$ cat config.mk
export PLATFORM = asap7
export DESIGN_NAME = gestor_interrupciones_flat
export DESIGN_NICKNAME = d
export VERILOG_FILES = /design/src/rtl/gestor_interrupciones_if.sv /design/src/rtl/gestor_interrupciones.sv /design/src/flat_wrapper.sv
export SDC_FILE = /design/constraint.sdc
export NUM_CORES = 1
export LEC_CHECK = 0
export BUFFER_PORTS_ARGS = -buffer_cell BUFx4_ASAP7_75t_R
export CAP_MARGIN = 0
export CORE_MARGIN = 1.2
export CORE_UTILIZATION = 47
export CORNER = BC
export CTS_CLUSTER_DIAMETER = 40
export CTS_CLUSTER_SIZE = 16
export DETAILED_ROUTE_END_ITERATION = 16
export HOLD_SLACK_MARGIN = 2.0
export PLACE_DENSITY = 0.76
export SLEW_MARGIN = 10
export SYNTH_ARGS = -nofsm -noshare
export SYNTH_HDL_FRONTEND = slang
export SYNTH_SLANG_ARGS = --single-unit
$ cat constraint.sdc
# times in ps, capacitances in fF
create_clock -name clk -period 154 [get_ports clk]
set_input_delay 30.8 -clock clk [delete_from_list [all_inputs] [get_ports clk]]
set_output_delay 30.8 -clock clk [all_outputs]
set_load 3 [all_outputs]
$ cat src/rtl/gestor_interrupciones_if.sv
// Signal bundle between the interrupt controller and the CPU-side logic.
// Request/accept: int_req stays high with vector/irq_id stable until int_ack (accept) or withdrawal.
interface gestor_interrupciones_if #(
  parameter int N_IRQ    = 3,
  parameter int PC_WIDTH = 10
);
  logic [N_IRQ-1:0]    irq;
  logic                ire;
  logic                mask_we;
  logic [N_IRQ-1:0]    mask_wd;
  logic                int_ack;
  logic                reti;
  logic                int_req;
  logic [PC_WIDTH-1:0] vector;
  logic [1:0]          irq_id;
  logic [N_IRQ-1:0]    pending;
  logic [N_IRQ-1:0]    in_service;
  logic                lost;
  logic [1:0]          state_dbg;

  modport master (
    output irq, ire, mask_we, mask_wd, int_ack, reti,
    input  int_req, vector, irq_id, pending, in_service, lost, state_dbg
  );

  modport slave (
    input  irq, ire, mask_we, mask_wd, int_ack, reti,
    output int_req, vector, irq_id, pending, in_service, lost, state_dbg
  );
endinterface

$ cat src/rtl/gestor_interrupciones.sv
// Fixed-priority interrupt controller: synchronizes and edge-detects request lines,
// queues them as pending, and presents one masked request with its vector to the CPU.
module gestor_interrupciones #(
  parameter int                  N_IRQ      = 3,
  parameter int                  PC_WIDTH   = 10,
  parameter logic [PC_WIDTH-1:0] VEC_BASE   = 'h3F0,
  parameter int                  VEC_STRIDE = 4
) (
  input  logic                    clk,
  input  logic                    reset,
  gestor_interrupciones_if.slave  bus
);
  localparam int IDW = 2;

  typedef enum logic [1:0] {
    IDLE    = 2'd0,
    REQ     = 2'd1,
    SERVICE = 2'd2
  } state_e;

  state_e              state_q, state_d;
  logic [N_IRQ-1:0]    s1_q, s2_q, s3_q;
  logic [N_IRQ-1:0]    pending_q, pending_d;
  logic [N_IRQ-1:0]    mask_q, mask_d;
  logic [N_IRQ-1:0]    in_service_q, in_service_d;
  logic                int_req_q, int_req_d;
  logic [PC_WIDTH-1:0] vector_q, vector_d;
  logic [IDW-1:0]      irq_id_q, irq_id_d;
  logic                lost_q, lost_d;

  logic [N_IRQ-1:0]    edge_det;
  logic [N_IRQ-1:0]    eligible;
  logic [N_IRQ-1:0]    latched_bit;
  logic [N_IRQ-1:0]    ack_clear;
  logic [IDW-1:0]      winner;

  assign edge_det    = s2_q & ~s3_q;
  assign eligible    = pending_q & mask_q;
  assign latched_bit = N_IRQ'(1) << irq_id_q;

  // Scan from the top down so the lowest eligible index is the last one written.
  always_comb begin
    winner = '0;
    for (int i = N_IRQ - 1; i >= 0; i--) begin
      if (eligible[i]) winner = IDW'(i);
    end
  end

  always_comb begin
    state_d      = state_q;
    int_req_d    = int_req_q;
    vector_d     = vector_q;
    irq_id_d     = irq_id_q;
    in_service_d = in_service_q;
    ack_clear    = '0;
    case (state_q)
      IDLE: begin
        if (bus.ire && (|eligible)) begin
          irq_id_d  = winner;
          vector_d  = VEC_BASE + PC_WIDTH'(VEC_STRIDE) * PC_WIDTH'(winner);
          int_req_d = 1'b1;
          state_d   = REQ;
        end
      end
      REQ: begin
        if (bus.int_ack) begin
          ack_clear    = latched_bit;
          in_service_d = latched_bit;
          int_req_d    = 1'b0;
          state_d      = SERVICE;
        end else if (!bus.ire || !(|(eligible & latched_bit))) begin
          int_req_d = 1'b0;
          state_d   = IDLE;
        end
      end
      SERVICE: begin
        if (bus.reti) begin
          in_service_d = '0;
          state_d      = IDLE;
        end
      end
      default: state_d = IDLE;
    endcase
  end

  // A new edge wins over an ack clear on the same bit, so it is queued, not lost.
  always_comb begin
    pending_d = (pending_q & ~ack_clear) | edge_det;
    mask_d    = bus.mask_we ? bus.mask_wd : mask_q;
    lost_d    = bus.mask_we ? 1'b0 : lost_q;
    if (|(edge_det & pending_q & ~ack_clear)) lost_d = 1'b1;
  end

  always_ff @(posedge clk) begin
    if (reset) begin
      state_q      <= IDLE;
      s1_q         <= '0;
      s2_q         <= '0;
      s3_q         <= '0;
      pending_q    <= '0;
      mask_q       <= '1;
      in_service_q <= '0;
      int_req_q    <= 1'b0;
      vector_q     <= '0;
      irq_id_q     <= '0;
      lost_q       <= 1'b0;
    end else begin
      state_q      <= state_d;
      s1_q         <= bus.irq;
      s2_q         <= s1_q;
      s3_q         <= s2_q;
      pending_q    <= pending_d;
      mask_q       <= mask_d;
      in_service_q <= in_service_d;
      int_req_q    <= int_req_d;
      vector_q     <= vector_d;
      irq_id_q     <= irq_id_d;
      lost_q       <= lost_d;
    end
  end

  assign bus.int_req    = int_req_q;
  assign bus.vector     = vector_q;
  assign bus.irq_id     = irq_id_q;
  assign bus.pending    = pending_q;
  assign bus.in_service = in_service_q;
  assign bus.lost       = lost_q;
  assign bus.state_dbg  = state_q;
endmodule

$ cat src/flat_wrapper.sv
// flat-port wrapper written by rule: the top's interface ports become plain ports
module gestor_interrupciones_flat 
#(
  parameter int                  N_IRQ      = 3,
  parameter int                  PC_WIDTH   = 10,
  parameter logic [PC_WIDTH-1:0] VEC_BASE   = 'h3F0,
  parameter int                  VEC_STRIDE = 4
)
  (clk, reset, bus_irq, bus_ire, bus_mask_we, bus_mask_wd, bus_int_ack, bus_reti, bus_int_req, bus_vector, bus_irq_id, bus_pending, bus_in_service, bus_lost, bus_state_dbg);
  gestor_interrupciones_if #(.N_IRQ(N_IRQ), .PC_WIDTH(PC_WIDTH)) bus_i ();
  input  logic clk;
  input  logic reset;
  input wire logic [$bits(bus_i.irq)-1:0] bus_irq;
  input wire logic [$bits(bus_i.ire)-1:0] bus_ire;
  input wire logic [$bits(bus_i.mask_we)-1:0] bus_mask_we;
  input wire logic [$bits(bus_i.mask_wd)-1:0] bus_mask_wd;
  input wire logic [$bits(bus_i.int_ack)-1:0] bus_int_ack;
  input wire logic [$bits(bus_i.reti)-1:0] bus_reti;
  output wire logic [$bits(bus_i.int_req)-1:0] bus_int_req;
  output wire logic [$bits(bus_i.vector)-1:0] bus_vector;
  output wire logic [$bits(bus_i.irq_id)-1:0] bus_irq_id;
  output wire logic [$bits(bus_i.pending)-1:0] bus_pending;
  output wire logic [$bits(bus_i.in_service)-1:0] bus_in_service;
  output wire logic [$bits(bus_i.lost)-1:0] bus_lost;
  output wire logic [$bits(bus_i.state_dbg)-1:0] bus_state_dbg;
  assign bus_i.irq = bus_irq;
  assign bus_i.ire = bus_ire;
  assign bus_i.mask_we = bus_mask_we;
  assign bus_i.mask_wd = bus_mask_wd;
  assign bus_i.int_ack = bus_int_ack;
  assign bus_i.reti = bus_reti;
  assign bus_int_req = bus_i.int_req;
  assign bus_vector = bus_i.vector;
  assign bus_irq_id = bus_i.irq_id;
  assign bus_pending = bus_i.pending;
  assign bus_in_service = bus_i.in_service;
  assign bus_lost = bus_i.lost;
  assign bus_state_dbg = bus_i.state_dbg;
  gestor_interrupciones #(.N_IRQ(N_IRQ), .PC_WIDTH(PC_WIDTH), .VEC_BASE(VEC_BASE), .VEC_STRIDE(VEC_STRIDE)) u_core (.clk(clk), .reset(reset), .bus(bus_i));
endmodule
==> results_dict.tcl <==
set metrics [dict create \
    status "completed" \
    wl_um 317 \
    cpPeakStageDelay_ps 46 \
    end_kind "primary output" \
    design.core.area_um2 30.9 \
    yosysWarnings 1 \
    worstPathRequired_ps 123 \
    slowest_stage "DFFHQNx1" \
    hold_violations 0 \
    maxCapViolCount 0 \
    clk_path_buf_depth 2 \
    cts_tree "done" \
    port_buffers 31 \
    grt_pass1_vias 1233 \
    synth_cells 124 \
    vias 1202 \
    rsz0062_at_grt "yes" \
    synth_cell_types 26 \
    synth_fa_ha_area_share_pct 0 \
    rows 20 \
    fin_skew_ps 3.20 \
    route.m3.wl_um 156 \
    rrSetupSlack_ps 2 \
    finalWorstSetupSlack_ps 2.23 \
    die_w_um 8.22 \
    syn_avg_cell_area_um2 0.128 \
    io_pins 34 \
    clock_sink_count 25 \
    fillers 162 \
    grt_use_total_pct 5.84 \
    leakage_uw 0.0160 \
    power_density_mw_per_mm2 24000 \
    die-height_um 8.22 \
    r2r-end "u_core.bus.lost$_SDFFE_PP0P_" \
    grt_max_degree 16 \
    crit_type "register to primary output" \
    wl_per_cell_um 1.48 \
    grt_overflow_total 0 \
    drv_slew 0 \
    crit_chain "INVx2, BUFx6f, BUFx6f" \
    finalNetCount 187 \
    synth_compound_area_share_pct 17.0 \
    avgViaCountPerCell 5.62 \
    start_util_pct 51.5 \
    setup-violations-final 0 \
    synth-simple-area-share_pct 25.8 \
    peakVddDrop_v 0.0235 \
    ys_ff_latch 25 \
    grt_pass1_wl_um 515 \
    dp.final_hpwl_um 237 \
    r2r_start "u_core.bus.vector[3]$_SDFFE_PP0P_" \
    cts_buffers 3 \
    drt_drc_violations_left 0 \
    synth-xor-area-share_pct 0 \
    clk_pin_slew_ps 33 \
    synth_comb_area_leader "simple AND/OR/NAND/NOR gates" \
    cts.root.buffer_cell "BUFx2" \
    endpoint "bus_irq_id[1]" \
    worstHoldPathType "input pin to register" \
    dr_wl_m4_um 24 \
    r2r_cells 6 \
    gp_congestion 0.464 \
    fin_crit_sh_pct 98.5 \
    fmax_mhz 6590 \
    start_kind "register" \
    clk_latency_ps 37 \
    min_period_ps 152 \
    place_ws_ps 6.20 \
    syn_area_um2 15.9 \
    drt-pass1-iter-count 2 \
    slew_headroom_pct 86.9 \
    crit_fanout 3 \
    synthToLayoutAreaGrowth_pct 44.0 \
    dieArea_um2 67.5 \
    cp_common_cell "BUFx6f" \
    drt_iter0_drc 37 \
    ys_seq_area_share_pct 45.8 \
    n_antenna_cell 0 \
    cts.htree.levels 1 \
    drive_gt1_share_pct 50.0 \
    wl_m2_um 118 \
    ant_nets 0 \
    crit_path_start "u_core.bus.vector[3]$_SDFFE_PP0P_" \
    tightest_slew_ps 41.8 \
    fin_tns_setup_ps 0 \
    arrival_ps 121 \
]
==> registers in the layout, indices dropped and copies added, names as in the netlist <==
name                   flops
u_core.bus.state_dbg       2
u_core.s1_q                3
u_core.bus.int_req         1
u_core.bus.in_service      3
u_core.s2_q                3
u_core.s3_q                3
u_core.bus.vector          2
u_core.bus.irq_id          1
u_core.mask_q              3
u_core.bus.lost            1
u_core.bus.pending         3
==> where the power goes <==
group	switching, µW	internal [µW]	total (µW)
Sequential	6.52	255	262
Clock	78.7	113	192
Combinational	44.3	52.6	96.9
Total	130	421	551
==> cell usage after synthesis <==
library cell,count,area share [%]
AND5x1,1,0.73
OR4x1,4,2.6
AO21x1,5,2.7
AOI21x1,6,4.4
OR3x1,4,2.2
OR5x1,3,2.2
INVx2,1,0.37
AO22x1,2,1.6
TIELOx1,1,0.27
OA21x2,2,1.3
DFFHQNx1,25,46
OA222x2,1,1.1
OR2x2,3,1.6
BUFx2,11,5.0
INVx1,21,5.8
OR4x2,1,0.73
AND3x1,3,1.6
NOR2x1,10,5.5
OR3x2,1,0.64
AND4x1,2,1.3
AND2x2,7,3.8
OAI22x1,2,1.8
OA31x2,1,1.4
AOI211x1,1,1.1
NAND2x1,5,2.7
AO31x2,1,1.5
==> logic make-up (layout without fill, tap and decap cells) <==
| family | count (synthesis) | in the layout |
|---|---|---|
| AO/OA/AOI/OAI | 21 | 21 |
| buffers and inverters | 33 | 82 |
| flip-flops | 25 | 25 |
| other | 1 | 2 |
| AND/OR/NAND/NOR | 44 | 44 |
==> worst min path at each step <==
stage / from / depth (start not counted) / slack, ps / endpoint
global placement: u_core.s1_q[2]$_SDFF_PP0_ / 1 / 33 / u_core.s2_q[2]$_SDFF_PP0_
global route: bus_irq[0] / 2 / 4 / u_core.s1_q[0]$_SDFF_PP0_
CTS: bus_irq[0] / 2 / 7 / u_core.s1_q[0]$_SDFF_PP0_
finish: bus_irq[0] / 2 / 7 / u_core.s1_q[0]$_SDFF_PP0_
detailed placement: u_core.s1_q[2]$_SDFF_PP0_ / 1 / 33 / u_core.s2_q[2]$_SDFF_PP0_
floorplan: u_core.s1_q[1]$_SDFF_PP0_ / 1 / 33 / u_core.s2_q[1]$_SDFF_PP0_
==> critical path: cells and delay by family (launching register included) <==
kind / cells / cell delay [ps]
buffers and inverters: 3 / 38
DFF: 1 / 46
==> cells in the final DEF (no fill, tap or decap), types with 2 or more instances in the layout <==
| cell | instances |
|---|---|
| DFFHQNx2 | 2 |
| AND2x2 | 7 |
| NOR2x1 | 10 |
| OR3x1 | 4 |
| BUFx6f | 8 |
| AO21x1 | 5 |
| NAND2x1 | 5 |
| INVx1 | 14 |
| TIELOx1 | 2 |
| DFFHQNx1 | 23 |
| OR5x1 | 3 |
| BUFx3 | 22 |
| BUFx4 | 26 |
| AND4x1 | 2 |
| INVx2 | 4 |
| AND3x1 | 3 |
| OR2x2 | 3 |
| OA21x2 | 2 |
| AOI21x1 | 6 |
| OAI22x1 | 2 |
| INVx3 | 4 |
| OR4x1 | 4 |
| AO22x1 | 2 |
| BUFx2 | 3 |
==> cell type report <==
| cell class | instances | area [µm²] | share of cell area (%) |
|---|---|---|---|
| flip-flops and latches | 25 | 7.32 | 32.0 |
| multi-input cells | 65 | 6.79 | 29.7 |
| repair buffers | 56 | 5.74 | 25.1 |
| well taps | 40 | 1.17 | 5.09 |
| inverters | 22 | 1.14 | 4.96 |
| clock buffers | 4 | 0.656 | 2.86 |
| tie cells | 2 | 0.0875 | 0.382 |
==> per-layer routing <==
layer,up-vias,track usage [%],share of wire (%)
M6,0,0,0
M4,23,2.01,7.6
M5,0,2.71,5.4
M3,63,12.1,49
M2,616,11.7,37
M7,-,0,0
M1,500,-,-
==> through the flow <==
step                total power [µW]  hold slack [ps]  cell area [µm²]  util (%)  cells
global placement                 356             32.9             20.5      66.2    196
detailed placement               357             32.9             20.5      66.2    196
global route                     564             4.23             22.9      74.1    214
floorplan                        325             32.8             16.0         -    125
finish                           551             7.00             22.9      74.1    214
CTS                              548             6.66             22.1      71.5    208
==> what timing repair did <==
item,in CTS,in global routing
hold buffers,0,0
pin swaps,0,3
setup buffers,9,6
cloned,0,0
setup endpoints to repair,14,19
gates resized for setup,13,12
No activity file was read; power rests on OpenSTA's default activity.
